<file path="config.mk">
export PLATFORM = ihp-sg13g2
export DESIGN_NAME = varredura_display_bcd
export DESIGN_NICKNAME = d
export VERILOG_FILES = /design/src/rtl/varredura_display_bcd_pkg.sv /design/src/rtl/varredura_display_bcd_decodificador.sv /design/src/rtl/varredura_display_bcd.sv
export SDC_FILE = /design/constraint.sdc
export NUM_CORES = 1
export LEC_CHECK = 0
export ABC_AREA = 1
export ABC_CLOCK_PERIOD_IN_PS = 1890
export BUFFER_PORTS_ARGS = -buffer_cell sg13g2_buf_4
export CAP_MARGIN = 20
export CORE_MARGIN = 24
export CORE_UTILIZATION = 49
export CTS_BUF_LIST = sg13g2_buf_4
export DETAILED_ROUTE_END_ITERATION = 12
export PLACE_DENSITY = 0.74
export SYNTH_ARGS = -nofsm -noshare
export SYNTH_HDL_FRONTEND = slang
export SYNTH_HIERARCHICAL = 1
export SYNTH_SLANG_ARGS = --single-unit
</file>
<file path="constraint.sdc">
create_clock -name i_clock -period 1.89 [get_ports i_clock]
set_input_delay 0.189 -clock i_clock [delete_from_list [all_inputs] [get_ports i_clock]]
set_output_delay 0.189 -clock i_clock [all_outputs]
set_load 0.02 [all_outputs]
</file>
<file path="src/rtl/varredura_display_bcd_pkg.sv">
// -----------------------------------------------------------------------------
// pkg_display
// Shared definitions for the 4-digit multiplexed 7-segment driver:
//   - active-low segment patterns {g,f,e,d,c,b,a}
//   - 2-bit digit index encoding (bit0 of the anodes = units ... bit3 = sign)
//   - glyph-select enum used between the top and the decoder
// -----------------------------------------------------------------------------
package pkg_display;

    localparam logic [6:0] SEG_BRANCO = 7'h7F;
    localparam logic [6:0] SEG_MENOS  = 7'h3F;
    localparam logic [6:0] SEG_E      = 7'h06;
    localparam logic [6:0] SEG_R      = 7'h2F;
    localparam logic [6:0] SEG_O      = 7'h23;

    typedef enum logic [1:0] {
        IDX_UNIDADES = 2'd0,
        IDX_DEZENAS  = 2'd1,
        IDX_CENTENAS = 2'd2,
        IDX_SINAL    = 2'd3
    } indice_t;

    typedef enum logic [2:0] {
        DIGITO,
        BRANCO,
        MENOS,
        LETRA_E,
        LETRA_R,
        LETRA_O
    } glifo_t;

    // Decimal digit pattern; a non-BCD value falls back to '-'.
    function automatic logic [6:0] seg_digito(input logic [3:0] valor);
        logic [6:0] seg;
        case (valor)
            4'd0:    seg = 7'h40;
            4'd1:    seg = 7'h79;
            4'd2:    seg = 7'h24;
            4'd3:    seg = 7'h30;
            4'd4:    seg = 7'h19;
            4'd5:    seg = 7'h12;
            4'd6:    seg = 7'h02;
            4'd7:    seg = 7'h78;
            4'd8:    seg = 7'h00;
            4'd9:    seg = 7'h10;
            default: seg = SEG_MENOS;
        endcase
        return seg;
    endfunction

endpackage

</file>
<file path="src/rtl/varredura_display_bcd_decodificador.sv">
// -----------------------------------------------------------------------------
// decodificador_7seg
// Combinational glyph decoder.
//   i_glifo      glyph to draw (digit, blank, minus, or a letter of "Erro")
//   i_valor      BCD value, only used when i_glifo = DIGITO
//   o_segmentos  active-low pattern {g,f,e,d,c,b,a}
// -----------------------------------------------------------------------------
module decodificador_7seg
    import pkg_display::*;
(
    input  glifo_t       i_glifo,
    input  logic [3:0]   i_valor,
    output logic [6:0]   o_segmentos
);

    always_comb begin
        o_segmentos = SEG_BRANCO;
        case (i_glifo)
            DIGITO:  o_segmentos = seg_digito(i_valor);
            MENOS:   o_segmentos = SEG_MENOS;
            LETRA_E: o_segmentos = SEG_E;
            LETRA_R: o_segmentos = SEG_R;
            LETRA_O: o_segmentos = SEG_O;
            default: o_segmentos = SEG_BRANCO;
        endcase
    end

endmodule

</file>
<file path="src/rtl/varredura_display_bcd.sv">
// -----------------------------------------------------------------------------
// varredura_display_bcd
// Time-multiplexed driver for a 4-digit common-anode 7-segment display.
// Captures BCD hundreds/tens/units plus sign and error flags on i_carregar and
// scans them out with leading-zero blanking, a minus sign and an "Erro" text.
//   i_clock      system clock (rising edge)
//   i_reset      synchronous active-high reset
//   i_carregar   load strobe for all data inputs
//   i_centenas / i_dezenas / i_unidades   BCD digits
//   i_negativo   result is negative
//   i_erro       overflow / invalid operation, overrides the digits
//   o_segmentos  active-low {g,f,e,d,c,b,a}
//   o_anodos     active-low digit enables, bit0 = units ... bit3 = sign
//   o_quadro     one-cycle pulse at each frame wrap
// Every output is registered from (index, slot counter, shadows).
// -----------------------------------------------------------------------------
module varredura_display_bcd
    import pkg_display::*;
#(
    parameter int DIV_REFRESH = 50000,
    parameter int TEMPO_MORTO = 500
) (
    input  logic        i_clock,
    input  logic        i_reset,
    input  logic        i_carregar,
    input  logic [3:0]  i_centenas,
    input  logic [3:0]  i_dezenas,
    input  logic [3:0]  i_unidades,
    input  logic        i_negativo,
    input  logic        i_erro,
    output logic [6:0]  o_segmentos,
    output logic [3:0]  o_anodos,
    output logic        o_quadro
);

    localparam int             CW       = $clog2(DIV_REFRESH);
    localparam logic [CW-1:0]  CONT_MAX = CW'(DIV_REFRESH - 1);

    logic [CW-1:0] r_cont;
    indice_t       r_indice;
    logic          r_fim_quadro;
    logic [3:0]    r_centenas;
    logic [3:0]    r_dezenas;
    logic [3:0]    r_unidades;
    logic          r_negativo;
    logic          r_erro;

    logic          w_fim_slot;
    logic          w_branco;
    glifo_t        w_glifo;
    logic [3:0]    w_valor;
    logic [6:0]    w_seg;

    assign w_fim_slot = (r_cont == CONT_MAX);
    assign w_branco   = (32'(r_cont) < TEMPO_MORTO);

    // Slot counter, digit index and frame-wrap marker
    always_ff @(posedge i_clock) begin
        if (i_reset) begin
            r_cont       <= '0;
            r_indice     <= IDX_UNIDADES;
            r_fim_quadro <= 1'b0;
        end else begin
            // Marks that the state about to be entered is the first slot of a
            // new frame; it reaches the pin together with that slot's first output.
            r_fim_quadro <= w_fim_slot && (r_indice == IDX_SINAL);
            if (w_fim_slot) begin
                r_cont   <= '0;
                r_indice <= indice_t'(r_indice + 2'd1);
            end else begin
                r_cont <= r_cont + 1'b1;
            end
        end
    end

    // Shadow registers
    always_ff @(posedge i_clock) begin
        if (i_reset) begin
            r_centenas <= '0;
            r_dezenas  <= '0;
            r_unidades <= '0;
            r_negativo <= 1'b0;
            r_erro     <= 1'b0;
        end else if (i_carregar) begin
            r_centenas <= i_centenas;
            r_dezenas  <= i_dezenas;
            r_unidades <= i_unidades;
            r_negativo <= i_negativo;
            r_erro     <= i_erro;
        end
    end

    // Glyph selection for the digit currently being scanned
    always_comb begin
        w_glifo = BRANCO;
        w_valor = 4'd0;
        if (r_erro) begin
            case (r_indice)
                IDX_SINAL:    w_glifo = LETRA_E;
                IDX_CENTENAS: w_glifo = LETRA_R;
                IDX_DEZENAS:  w_glifo = LETRA_R;
                default:      w_glifo = LETRA_O;
            endcase
        end else begin
            case (r_indice)
                IDX_SINAL: w_glifo = r_negativo ? MENOS : BRANCO;
                IDX_CENTENAS: begin
                    w_valor = r_centenas;
                    w_glifo = (r_centenas == 4'd0) ? BRANCO : DIGITO;
                end
                IDX_DEZENAS: begin
                    // An invalid (>9) hundreds nibble is nonzero, so tens stay lit.
                    w_valor = r_dezenas;
                    w_glifo = (r_centenas == 4'd0 && r_dezenas == 4'd0) ? BRANCO : DIGITO;
                end
                default: begin
                    w_valor = r_unidades;
                    w_glifo = DIGITO;
                end
            endcase
            // Non-BCD nibble: '-' in its own position
            if (w_glifo == DIGITO && w_valor > 4'd9) begin
                w_glifo = MENOS;
            end
        end
    end

    decodificador_7seg u_decodificador (
        .i_glifo     (w_glifo),
        .i_valor     (w_valor),
        .o_segmentos (w_seg)
    );

    // Output registers
    always_ff @(posedge i_clock) begin
        if (i_reset) begin
            o_anodos    <= 4'b1111;
            o_segmentos <= SEG_BRANCO;
            o_quadro    <= 1'b0;
        end else begin
            o_anodos    <= w_branco ? 4'b1111 : ~(4'b0001 << r_indice);
            o_segmentos <= w_branco ? SEG_BRANCO : w_seg;
            o_quadro    <= r_fim_quadro;
        end
    end

endmodule

</file>
<file path="ihp-sg13g2_excerpts/config.mk">
# Some lines of ihp-sg13g2/config.mk
# A value set with ?= is a default, which the design's own settings replace.
export DONT_USE_CELLS += \
sg13g2_lgcp_1 \
sg13g2_sighold \
sg13g2_slgcp_1 \
sg13g2_dfrbp_2
export IO_PLACER_V ?= Metal2
export IO_PLACER_H ?= Metal3
export MIN_ROUTING_LAYER    ?= Metal2
export MAX_ROUTING_LAYER    ?= Metal5
</file>
<file path="ihp-sg13g2_excerpts/tech.lef">
# Some lines of ihp-sg13g2/lef/sg13g2_tech.lef
LAYER Metal1
  TYPE ROUTING ;
  DIRECTION HORIZONTAL ;
  PITCH 0.42 ;
  WIDTH 0.16 ;
END Metal1
LAYER Metal2
  TYPE ROUTING ;
  DIRECTION VERTICAL ;
  PITCH 0.48 ;
  WIDTH 0.20 ;
END Metal2
LAYER Metal3
  TYPE ROUTING ;
  DIRECTION HORIZONTAL ;
  PITCH 0.42 ;
  WIDTH 0.20 ;
END Metal3
LAYER Metal4
  TYPE ROUTING ;
  DIRECTION VERTICAL ;
  PITCH 0.48 ;
  WIDTH 0.20 ;
END Metal4
LAYER Metal5
  TYPE ROUTING ;
  DIRECTION HORIZONTAL ;
  PITCH 0.42 ;
  WIDTH 0.20 ;
END Metal5
# Some lines of ihp-sg13g2/lef/sg13g2_stdcell.lef
SITE CoreSite
  CLASS CORE ;
  SIZE 0.48 BY 3.78 ;
END CoreSite
</file>
<file path="ihp-sg13g2_excerpts/setRC.tcl">
# Some lines of ihp-sg13g2/setRC.tcl
# Resistance in kohm and capacitance in pF, per um of wire. Final timing uses extracted values instead.
set_layer_rc -layer Metal2 -resistance 2.53519E-03 -capacitance 1.69121E-04
set_layer_rc -layer Metal3 -resistance 1.54329E-03 -capacitance 1.82832E-04
set_layer_rc -layer Metal4 -resistance 6.31424E-04 -capacitance 1.66454E-04
set_layer_rc -layer Metal5 -resistance 6.84051E-04 -capacitance 8.57431E-05
set_wire_rc -signal -resistance 2.07259E-03 -capacitance 1.73072E-04
set_wire_rc -clock -resistance 2.48603E-03 -capacitance 1.44812E-04
</file>
<file path="ihp-sg13g2_excerpts/cells.lib">
/* Parts of the Liberty data used for synthesis and timing (excerpt, values as in the source). It
   holds, for a selection of cell families, the type with the most total area after synthesis of run
   1. Some cells of the worst setup path after synthesis of run 1 are included. Some of that path's
   arcs have their delay table, with only the index points near the path's slews and loads. Further
   tables are examples, with their first few index points only. Other cells, attributes and tables
   are omitted. */
/* ihp-sg13g2/lib/sg13g2_stdcell_typ_1p20V_25C.lib */
library (sg13g2_stdcell_typ_1p20V_25C) {
  delay_model : table_lookup;
  capacitive_load_unit (1,pf);
  leakage_power_unit : "1pW";
  time_unit : "1ns";
  voltage_unit : "1V";
  nom_temperature : 25;
  nom_voltage : 1.2;
  operating_conditions (sg13g2_stdcell_typ_1p20V_25C) {
    process : 1;
    temperature : 25;
    voltage : 1.2;
  }
  power_lut_template (POWER_7x7ds1) {
    variable_1 : input_transition_time;
    variable_2 : total_output_net_capacitance;
  }
  lu_table_template (TIMING_DELAY_7x7ds1) {
    variable_1 : input_net_transition;
    variable_2 : total_output_net_capacitance;
  }
  power_lut_template (passive_POWER_7x1ds1) {
    variable_1 : input_transition_time;
  }
  cell (sg13g2_dfrbpq_1) {
    area : 48.9888;
    cell_leakage_power : 510.516;
    pin (Q) {
      direction : "output";
      function : "IQ";
      timing () {
        related_pin : "CLK";
        timing_sense : non_unate;
        timing_type : rising_edge;
        cell_rise (TIMING_DELAY_7x7ds1) {
          index_1 ("0.0186, 0.0966");
          index_2 ("0.001, 0.0234, 0.039");
          values ( \
            "0.156312, 0.221556, 0.264872", \
            "0.193883, 0.259702, 0.303134" \
          );
        }
      }
    }
    pin (CLK) {
      direction : "input";
      capacitance : 0.00276968;
      internal_power () {
        rise_power (passive_POWER_7x1ds1) {
          index_1 ("0.0186, 0.0966");
          values ( \
            "0.0110468, 0.0106605" \
          );
        }
      }
    }
    pin (D) {
      direction : "input";
      capacitance : 0.00141962;
    }
    pin (RESET_B) {
      direction : "input";
      capacitance : 0.00508666;
    }
    ff (IQ,IQN) {
      clear : "RESET_B'";
      clocked_on : "CLK";
      next_state : "D";
    }
  }
  cell (sg13g2_inv_1) {
    area : 5.4432;
    cell_leakage_power : 63.0032;
    pin (Y) {
      direction : "output";
      function : "!(A)";
      timing () {
        related_pin : "A";
        timing_sense : negative_unate;
        timing_type : combinational;
        cell_fall (TIMING_DELAY_7x7ds1) {
          index_1 ("0.0186, 0.0966, 0.174, 0.3294, 0.6408");
          index_2 ("0.001, 0.0234");
          values ( \
            "0.0198838, 0.0721482", \
            "0.0396842, 0.11785", \
            "0.0504068, 0.151895", \
            "0.0639681, 0.20284", \
            "0.0825663, 0.278092" \
          );
        }
      }
    }
    pin (A) {
      direction : "input";
      capacitance : 0.00286745;
    }
  }
  cell (sg13g2_nand3_1) {
    area : 9.072;
    pin (Y) {
      direction : "output";
      function : "!(A*B*C)";
      timing () {
        related_pin : "C";
        timing_sense : negative_unate;
        timing_type : combinational;
        cell_fall (TIMING_DELAY_7x7ds1) {
          index_1 ("0.0186, 0.0966");
          index_2 ("0.001, 0.0234, 0.039");
          values ( \
            "0.0571511, 0.192513, 0.285443", \
            "0.0828929, 0.223763, 0.317191" \
          );
        }
      }
    }
    pin (A) {
      direction : "input";
      capacitance : 0.00287977;
    }
    pin (B) {
      direction : "input";
      capacitance : 0.00300949;
    }
    pin (C) {
      direction : "input";
      capacitance : 0.00297917;
    }
  }
  cell (sg13g2_nor2_1) {
    area : 7.2576;
    cell_leakage_power : 82.9235;
    pin (Y) {
      direction : "output";
      function : "!(A+B)";
      timing () {
        related_pin : "B";
        timing_sense : negative_unate;
        timing_type : combinational;
        cell_rise (TIMING_DELAY_7x7ds1) {
          index_1 ("0.0186, 0.0966, 0.174");
          index_2 ("0.001, 0.0234");
          values ( \
            "0.0354437, 0.167884", \
            "0.0583183, 0.203188", \
            "0.0706742, 0.236449" \
          );
        }
      }
      internal_power () {
        related_pin : "B";
        rise_power (POWER_7x7ds1) {
          index_1 ("0.0186, 0.0966");
          index_2 ("0.001, 0.0234, 0.039");
          values ( \
            "0.00214703, 0.00254861, 0.00255102", \
            "0.00206685, 0.00230515, 0.00233929" \
          );
        }
      }
    }
    pin (A) {
      direction : "input";
      capacitance : 0.00304068;
    }
    pin (B) {
      direction : "input";
      capacitance : 0.00291906;
    }
  }
}
</file>
* Use of the excerpt's cells after synthesis of run 1
** Cells by type
- dfrbpq_1 :: count 45, area of all instances 2204.5 µm²
- nor2_1 :: count 36, area of all instances 261.3 µm²
- inv_1 :: count 39, area of all instances 212.3 µm²
- nand3_1 :: count 11, area of all instances 99.8 µm²
- types not in the excerpt (22) :: count 134, area of all instances 1257.3 µm²
- total :: count 265, area of all instances 4035.2 µm²

* Slew, load and delay along the worst setup path after synthesis of run 1
OpenSTA, ideal clock, no wires.
** Launch
- Path kind :: register to register
- Launch clock arrival :: 0.0000 ns
** Arc by arc
- dfrbpq_1 :: pins CLK -> Q, edge in and out rise -> rise, input transition 0.0000 ns, output load 0.0151 pF, arc delay 0.1883 ns
- inv_1 :: pins A -> Y, edge in and out rise -> fall, input transition 0.0712 ns, output load 0.0116 pF, arc delay 0.0662 ns
- nor2_1 :: pins B -> Y, edge in and out fall -> rise, input transition 0.0506 ns, output load 0.0172 pF, arc delay 0.1443 ns
- a221oi_1 :: pins B1 -> Y, edge in and out rise -> fall, input transition 0.1599 ns, output load 0.0056 pF, arc delay 0.1183 ns
- a21o_1 :: pins A2 -> X, edge in and out fall -> fall, input transition 0.1002 ns, output load 0.0030 pF, arc delay 0.1388 ns
- a21oi_1 :: pins A1 -> Y, edge in and out fall -> rise, input transition 0.0288 ns, output load 0.0206 pF, arc delay 0.1662 ns
- inv_1 :: pins A -> Y, edge in and out rise -> fall, input transition 0.1969 ns, output load 0.0055 pF, arc delay 0.0739 ns
- nand2_2 :: pins A -> Y, edge in and out fall -> rise, input transition 0.0536 ns, output load 0.0088 pF, arc delay 0.0419 ns
- nand3_1 :: pins C -> Y, edge in and out rise -> fall, input transition 0.0416 ns, output load 0.0086 pF, arc delay 0.1114 ns
- nand2_2 :: pins A -> Y, edge in and out fall -> rise, input transition 0.0966 ns, output load 0.0111 pF, arc delay 0.0589 ns
- nand2b_1 :: pins A_N -> Y, edge in and out rise -> rise, input transition 0.0476 ns, output load 0.0023 pF, arc delay 0.0682 ns
- nand2b_1 :: pins A_N -> Y, edge in and out rise -> rise, input transition 0.0305 ns, output load 0.0014 pF, arc delay 0.0584 ns
** At the end point
- Arrival :: 1.2345 ns
- Data required time :: 1.7688 ns
- Path slack :: 0.5343 ns

==> results of run 1 <==
==> cell families (layout without fill, tap and decap cells) <==
family	Yosys count	in the layout	synth area share (%)
AND/OR/NAND/NOR	123	123	26.66
buffers and inverters	45	85	6.385
AO/OA/AOI/OAI	51	51	12.14
other	1	45	0.1799
flip-flops	45	45	54.63
==> synthesized netlist by cell type (all sizes together) <==
master	n
nor2b	8
nand2	29
o21ai	23
a21oi	22
inv	40
nand4	4
a221oi	4
nand2b	11
nand3b	1
dfrbpq	45
a21o	1
nor2	39
a22oi	1
nand3	11
buf	5
tiehi	1
nor3	17
nor4	3
==> power groups by stage <==
stage	sequential [mW]	clock (mW)	combinational (mW)
after floorplan	1.30	0	0.0965
after global placement	1.30	0	0.130
after detailed placement	1.30	0	0.132
after CTS	1.29	0.396	0.132
after global routing	1.29	0.433	0.150
final	1.29	0.379	0.133
==> cells in the final DEF, fill, tap and decap left out, types with 2 or more instances in the layout <==
master,count
tiehi,45
nand3_1,11
nor4_1,2
buf_1,5
dfrbpq_1,45
nand2_2,3
buf_4,37
inv_1,42
nand2_1,26
nor3_2,3
nand2b_1,10
nand4_1,4
nor2b_2,2
o21ai_1,23
nor2_2,3
nor2b_1,6
nor2_1,36
nor3_1,14
a21oi_1,22
a221oi_1,4
==> state kept, by name (all words and copies together) (netlist names) <==
| signal | cells |
|---|---|
| r_negativo | 1 |
| r_fim_quadro | 1 |
| o_quadro | 1 |
| r_dezenas | 4 |
| r_cont | 16 |
| r_erro | 1 |
| r_centenas | 4 |
| o_anodos | 4 |
| r_indice | 2 |
| o_segmentos | 7 |
| r_unidades | 4 |
==> layout make-up <==
type / count / area (sq um) / share of cell area [%]
Sequential cell: 45 / 2205 / 44.93
Multi-Input combinational cell: 174 / 1566 / 31.92
Timing Repair Buffer: 33 / 442.7 / 9.024
Tie cell: 45 / 326.6 / 6.657
Inverter: 40 / 219.5 / 4.475
Clock buffer: 9 / 130.6 / 2.663
Clock inverter: 3 / 16.33 / 0.3328
==> stage by stage <==
step / setup slack [ps] / total power, mW
after floorplan: 534.3 / 1.395
after global routing: 137.8 / 1.870
after global placement: 445.4 / 1.432
after detailed placement: 371.8 / 1.434
after CTS: 346.1 / 1.814
final: 326.1 / 1.799
==> path summary, 6_finish.rpt <==
| path | to |
|---|---|
| worst min register to register | o_quadro$_SDFF_PP0_ |
| worst min-delay path | o_quadro$_SDFF_PP0_ |
| worst max register to register | o_segmentos[4]$_SDFF_PP1_ |
| worst max-delay path | o_segmentos[4]$_SDFF_PP1_ |
==> worst reg2reg max path: stages (launching register included) <==
cell and delay [ps]:
dfrbpq_1 230, inv_1 90, nor2_1 200, a221oi_1 140, a21o_1 150, a21oi_1 200, inv_1 90, nand2_2 50
nand3_1 120, nand2_2 60, nand2b_1 70, nand2b_1 60
==> routing by layer <==
layer,wire length (um),up-vias,share of wire [%],GRT usage (%)
Metal1,-,1023,-,-
Metal2,2832,742,48,10.37
Metal3,2981,12,51,7.733
Metal4,78,0,1.3,0
Metal5,0,-,0,0
==> reports/results.txt, run 1 <==
outcome: completed
initial antenna violation count: 0
fraction of layout cells with a size suffix above 1: 14.61%
Critical Path Stages: 11
Fmax achieved: 0.6394 GHz
worst slew pin tran: 274.7 ps
Worst Hold Slack: 111.4 ps
Cells after Synth: 265
CP cell instances: inv_1 > nor2_1 > a221oi_1 > a21o_1 > a21oi_1 > inv_1 > nand2_2 > nand3_1 > nand2_2 > nand2b_1 > nand2b_1
wire length per cell: 16.88 um
Final Hold Vio Count: 0
Worst path top cell family by delay: simple AND/OR/NAND/NOR gates
Yosys top cell by area: dfrbpq_1
CTS Buf Count: 9
global-route wire length before repair: 9792 um
max-fanout violation count: 0
Area Overhead vs Synth: 21.58%
slew margin rel.: 89.04%
CP arrival: 1670 ps
Clk pwr share: 21.1%
I/O Buffers: 28
placed cell count: 337
pin count of the biggest net entering global routing: 9
CP Class: flip-flop to flip-flop
Hold Buf Count CTS: 0
Placement Cell Area: 4759 sq um
CTS Buffer Depth: 2
period utilization: 82.74%
Psw: 0.2832 mW
RSZ-0062 raised after global routing: no
static leakage: 202.9 nW
Via Count: 1,777
CTS Sinks: 45
core area: 7887 sq um
Clock Pin Slew Worst Setup and Hold Paths: 40 ps
Initial Util: 51.16%
Post-Route Skew: 3.321 ps
critical path endpoint category: flip-flop
Critical Path RT: 2000 ps
Routed Antenna Nets: 0
register area share after synthesis: 54.63%
Critical Path Max Stage Delay: 230 ps
Internal Power: 1.516 mW
number of global-route vias before repair: 1,802
fill cell count: 440
Ports: 29
maximum VDD drop: 0.003350 V
postcts setup bufs: 0
type of origin of the critical path: flip-flop
slowest CP cell: dfrbpq_1
share of the synthesized area in the top cell type: 54.63%
Crit Path Max Fanout: 6
Reg2Reg Setup Slack: 330 ps
drt drc: 0
final WL: 5892 um
pins over their slew limit: 0
H-tree levels: 3
Comb pwr share: 7.4%
Reg power frac: 71.5%
Seq cells post-synth: 45
Tapcells: 0
final layout net count: 365
max-cap viol count: 0
die height: 138.7 um
final setup violation count: 0
GRT Total Usage: 4.458%
sw frac: 15.74%
worst reg2reg startpoint: r_indice[0]$_SDFFE_PP0P_
Reg2Reg Depth: 11
WP buf/inv: 2
Post-Layout Inst Area: 4906 sq um
WHS Path Cells: 2
Die Wd: 138.7 um
minimum clock period: 1564 ps
standard-cell rows: 23
Detailed Routing Iterations Pass 1: 4
cell area power density: 366.7 nW/um^2
Critical Path Start: r_indice[0]$_SDFFE_PP0P_
min-delay worst type: input port to flip-flop
clock network latency to the later pin of the worst-skew pair: 230 ps
Non-Filler Instances: 349
total negative slack: 0 ps
Mean Syn Cell Area: 15.23 sq um
Iteration-0 DRC Markers: 137
Distinct cells, synth: 26
GR Overflow Total: 0
Gates resized, CTS repair: 0
die area: 19,250 sq um
antenna cell count: 0
top post-synthesis cells by area: dfrbpq_1 (55%), nor2_1 (6.5%), inv_1 (5.3%)
HP Start: i_reset
GP Congestion: 0.5002
HPWL Detailed: 4746 um
Yosys warning total: 4
fin util: 62.20%
Mapped Area: 4035 sq um
TritonCTS clock tree: built
vias per inst: 5.092
Clock Tree Root: buf_4
Power figures use the tool's default switching activity.
==> inputs of run 2 (changes only) <==
- ABC_CLOCK_PERIOD_IN_PS: 1890 -> 1450
- clock period: 1.89 -> 1.45 ns (I/O delays scaled with it)
==> run 2 against run 1 <==
Against the previous run:
- clock power is 30% higher
- utilization is 1.6 points higher
- die area stayed put
- clock skew is 2.0 ps higher
- first-iteration DRC count is 13% lower
- clock-buffer cell count stayed put
- combinational power is 38% higher
- fmax is 15% higher
- power is 31% higher
- critical path type unchanged
- critical endpoint is now o_segmentos[3]$_SDFF_PP1_
- largest power group unchanged
==> reports/results.txt, run 2 (synthesized netlist as in run 1, its figures left out) <==
CP Class: flip-flop to flip-flop
slowest CP cell: dfrbpq_2
Tapcells: 0
number of global-route vias before repair: 1,909
wire length per cell: 17.20 um
WL Metal2: 3204 um
Post-Route Skew: 5.317 ps
fraction of layout cells with a size suffix above 1: 17.17%
vias per inst: 5.122
final WL: 6208 um
Initial Util: 51.16%
total negative slack: 0 ps
min-delay worst type: input port to flip-flop
die height: 138.7 um
slew margin rel.: 90.23%
Most flops, register: r_cont
Area Overhead vs Synth: 24.64%
Final Hold Vio Count: 0
Max Used Layer: Metal4
Routed Antenna Nets: 0
Fmax achieved: 0.7345 GHz
worst slew pin tran: 245.0 ps
GP Congestion: 0.5015
final layout net count: 377
Clock Pin Slew Worst Setup and Hold Paths: 40 ps
minimum clock period: 1361 ps
fin util: 63.77%
standard-cell rows: 23
CP most frequent cell: nor2_2
max-cap viol count: 0
maximum VDD drop: 0.005451 V
largest registers: r_cont (16), o_segmentos (7)
pin count of the biggest net entering global routing: 9
global-route wire length before repair: 10,110 um
WP buf/inv: 0
Via Count: 1,849
type of origin of the critical path: flip-flop
Register Area: 2208 sq um
fill cell count: 420
Worst path top cell family by delay: simple AND/OR/NAND/NOR gates
drt drc: 0
CTS Buffer Depth: 2
initial antenna violation count: 0
CTS Sinks: 45
Ports: 29
GR Overflow Total: 0
Pwr Total: 2.352 mW
CP cell instances: nor2_2 > a221oi_1 > a21o_1 > a21oi_2 > nor2_2 > nand3_1 > nor2b_1 > nor2_2 > nand2_1 > nand2b_1
CP arrival: 1460 ps
placed cell count: 342
outcome: completed
TritonCTS clock tree: built
commonest non-fill, non-tap cell in the layout: tiehi
Placement Cell Area: 4797 sq um
number of flip-flops in the largest register: 16
GRT Total Usage: 4.494%
pins over their slew limit: 0
Post-Layout Inst Area: 5030 sq um
Crit Path Max Fanout: 6
Die Wd: 138.7 um
die area: 19,250 sq um
final setup violation count: 0
critical path endpoint category: flip-flop
RSZ-0062 raised after global routing: yes
routed wl Metal3: 2922 um
period utilization: 93.90%
Non-Filler Instances: 361
I/O Buffers: 28
Critical Path RT: 1550 ps
H-tree levels: 3
antenna cell count: 0
core area: 7887 sq um
cell area power density: 467.6 nW/um^2
Routed Metal4 length: 81 um
Detailed Routing Iterations Pass 1: 4
CTS Buf Count: 9
Iteration-0 DRC Markers: 119
Critical Path Max Stage Delay: 230 ps
area of the multi-input gates: 1589 sq um
Clock Tree Root: buf_4
max-fanout violation count: 0
commonest cells after routing, fill and taps aside: tiehi (45), dfrbpq_1 (43), inv_1 (40)
clock network latency to the later pin of the worst-skew pair: 220 ps
static leakage: 199.2 nW
HPWL Detailed: 5002 um
==> run 2: path summary, 6_finish.rpt <==
kind	start	to	slack (ps)	depth (start not counted)
max	r_indice[1]$_SDFFE_PP0P_	o_segmentos[3]$_SDFF_PP1_	90	10
min reg2reg	r_fim_quadro$_SDFF_PP0_	o_quadro$_SDFF_PP0_	270	1
min	i_unidades[2]	r_unidades[2]$_SDFFE_PP0P_	80	3
max reg2reg	r_indice[1]$_SDFFE_PP0P_	o_segmentos[3]$_SDFF_PP1_	90	10
==> run 2: where the power goes <==
| part | internal (mW) | total, mW | switching (mW) |
|---|---|---|---|
| Clock | 0.234 | 0.491 | 0.257 |
| Sequential | 1.66 | 1.68 | 0.0124 |
| Combinational | 0.0822 | 0.183 | 0.101 |
| Total | 1.98 | 2.35 | 0.371 |
==> run 2: per-layer routing <==
layer	up-vias	global-route usage [%]
Metal5	-	0
Metal4	0	0
Metal3	17	7.787
Metal2	787	10.47
Metal1	1045	-
==> run 2: tightest hold or removal path, delay by kind of cell <==
| family | cells | cell delay (ps) |
|---|---|---|
| compound gates | 1 | 40 |
| buf+inv | 2 | 90 |
==> run 2: cell type report <==
type | count | area share (%)
Multi-Input combinational cell | 174 | 31.60
Clock buffer | 9 | 2.597
Tie cell | 45 | 6.494
Inverter | 40 | 4.509
Clock inverter | 3 | 0.3247
Sequential cell | 45 | 43.90
Timing Repair Buffer | 45 | 10.57
==> run 2: through the flow <==
step / hold slack, ps / setup WS (ps)
floorplan: 197.8 / 94.29
global placement: 249.9 / 19.74
detailed placement: 259.8 / -29.96
CTS: 69.85 / 24.64
global route: 63.63 / -14.51
finish: 80.86 / 88.52
==> run 2: timing repair <==
item	4_1_cts	5_1_grt
pin swaps	0	8
endpoints found under the setup margin	5	7
hold buffers	0	0
setup buffers	0	7
gates resized for setup	1	10
==> inputs of run 3 (changes only) <==
- CELL_PAD_IN_SITES_DETAIL_PLACEMENT: default -> 0
- CELL_PAD_IN_SITES_GLOBAL_PLACEMENT: default -> 2
- CORE_UTILIZATION: 49 -> 38
- PLACE_DENSITY: 0.74 -> default
- PLACE_DENSITY_LB_ADDON: default -> 0.1
==> run 3 against run 2 <==
Against the previous run:
- non-clock buffer count is 10 higher
- sequential share of layout area decreased by 0.69 points
- final area increased by 1.6%
- critical path depth is 2 higher
- sequential cell count unchanged
- sequential power is essentially flat
- die area rose by 19%
- worst hold slack lost 11 ps
- via count grew 1.5%
- critical path type unchanged
==> reports/results.txt, run 3 (synthesized netlist as in run 1, its figures left out) <==
minimum clock period: 1362 ps
H-tree levels: 3
type of origin of the critical path: flip-flop
period utilization: 93.90%
setup slack after layout: 88.44 ps
vias per inst: 5.057
CP Class: flip-flop to flip-flop
GP Congestion: 0.4745
static leakage: 325.4 nW
CTS Buffer Depth: 2
Clock Tree Root: buf_4
Iteration-0 DRC Markers: 85
final setup violation count: 0
Initial Util: 39.97%
Post-Route Skew: 7.303 ps
slew margin rel.: 90.22%
commonest cells after routing, fill and taps aside: tiehi (45), dfrbpq_1 (43), inv_1 (40)
max-fanout violation count: 0
wire length per cell: 17.97 um
standard-cell rows: 26
pre-CTS WS: -30.18 ps
commonest non-fill, non-tap cell in the layout: tiehi
placed cell count: 351
antenna cell count: 0
Ports: 29
largest registers: r_cont (16), o_segmentos (7)
GRT Total Usage: 4.372%
Final Hold Vio Count: 0
final WL: 6666 um
maximum VDD drop: 0.006136 V
initial antenna violation count: 0
Clock Pin Slew Worst Setup and Hold Paths: 50 ps
Fmax achieved: 0.7345 GHz
I/O Buffers: 28
Tapcells: 0
drt drc: 0
Crit Path Max Fanout: 3
worst reg2reg startpoint: r_indice[0]$_SDFFE_PP0P_
cell area power density: 464.3 nW/um^2
number of global-route vias before repair: 2,032
clock network latency to the later pin of the worst-skew pair: 230 ps
die area: 22,820 sq um
Routed Antenna Nets: 0
core area: 10,100 sq um
reg2reg end: o_segmentos[0]$_SDFF_PP1_
Detailed Routing Iterations Pass 1: 4
max-cap viol count: 0
min-delay worst type: input port to flip-flop
Via Count: 1,876
Die Wd: 151.1 um
Critical Path RT: 1560 ps
GR Overflow Total: 0
TritonCTS clock tree: built
HP Start: i_reset
CTS Sinks: 45
outcome: completed
pins over their slew limit: 0
pin count of the biggest net entering global routing: 9
WHS Path Cells: 2
Most flops, register: r_cont
RSZ-0062 raised after global routing: yes
HPWL Detailed: 5330 um
Reg2Reg Depth: 12
worst slew pin tran: 245.3 ps
CTS Buf Count: 9
critical path endpoint category: flip-flop
fraction of layout cells with a size suffix above 1: 17.25%
global-route wire length before repair: 11,280 um
final layout net count: 387
Area Overhead vs Synth: 26.62%
die height: 151.1 um
number of flip-flops in the largest register: 16
Non-Filler Instances: 371
Hold Crit Endpoint: r_indice[1]$_SDFFE_PP0P_
CP arrival: 1470 ps
Reg2Reg Setup Slack: 90 ps
## run 3: cell types whose count changed in the layout (fill, tap and decap cells not counted), sizes merged
cell	change
buf	+10
## run 3: layout make-up
class,instances,area (sq um)
inverter,40,226.8
tie,45,326.6
clock buffer,9,130.6
sequential,45,2208
clock inverter,3,16.33
fill,631,4986
multi-input combinational,174,1595
timing repair buffer,55,606.0
## run 3: worst max path at each step
| stage | slack (ps) | startpoint | end |
|---|---|---|---|
| floorplan | 90 | r_indice[0]$_SDFFE_PP0P_ | o_segmentos[4]$_SDFF_PP1_ |
| global placement | 30 | r_indice[1]$_SDFFE_PP0P_ | o_segmentos[3]$_SDFF_PP1_ |
| detailed placement | -30 | r_indice[0]$_SDFFE_PP0P_ | o_segmentos[0]$_SDFF_PP1_ |
| CTS | 30 | r_indice[0]$_SDFFE_PP0P_ | o_segmentos[3]$_SDFF_PP1_ |
| global route | -20 | r_indice[0]$_SDFFE_PP0P_ | o_segmentos[3]$_SDFF_PP1_ |
| finish | 90 | r_indice[0]$_SDFFE_PP0P_ | o_segmentos[0]$_SDFF_PP1_ |
## run 3: timing repair
action	CTS	global route
endpoints found under the setup margin	6	19
resized for setup	2	10
pin swaps	0	9
setup buffers	0	8
hold buffers	0	0
## run 3: per-stage QoR
step	hold slack (ps)	total power, mW	cell area (sq um)	TNS, ps	util [%]
3_3_place_gp	266.7	1.878	4863	0	48.17
4_1_cts	64.20	2.398	5019	0	49.71
5_1_grt	55.86	2.475	5109	-18.35	50.61
6_report	69.62	2.372	5109	0	50.61
3_5_place_dp	261.0	1.877	4863	-107.8	48.17
2_1_floorplan	197.8	1.818	4355	0	-
## run 3: per-layer routing
| layer | GRT usage (%) | wire (um) | up-vias |
|---|---|---|---|
| Metal5 | 0 | 0 | - |
| Metal4 | 0 | 63 | 0 |
| Metal3 | 7.492 | 3134 | 16 |
| Metal2 | 10.30 | 3468 | 791 |
| Metal1 | - | - | 1069 |
## run 3: worst max-delay path: stages, from the launching register on
cell and delay [ps]:
dfrbpq_2 210, buf_1 120, nand4_1 130, o21ai_1 110, nand3_1 90, o21ai_1 110
buf_1 120, inv_1 40, nand3_1 50, nand2_2 70, nor2b_2 60, nand2_1 60
nand2b_1 70
## run 3: where the power goes
group / internal (mW) / switching [mW] / total (mW)
Clock: 0.234 / 0.277 / 0.511
Sequential: 1.66 / 0.0121 / 1.68
Combinational: 0.0836 / 0.101 / 0.185
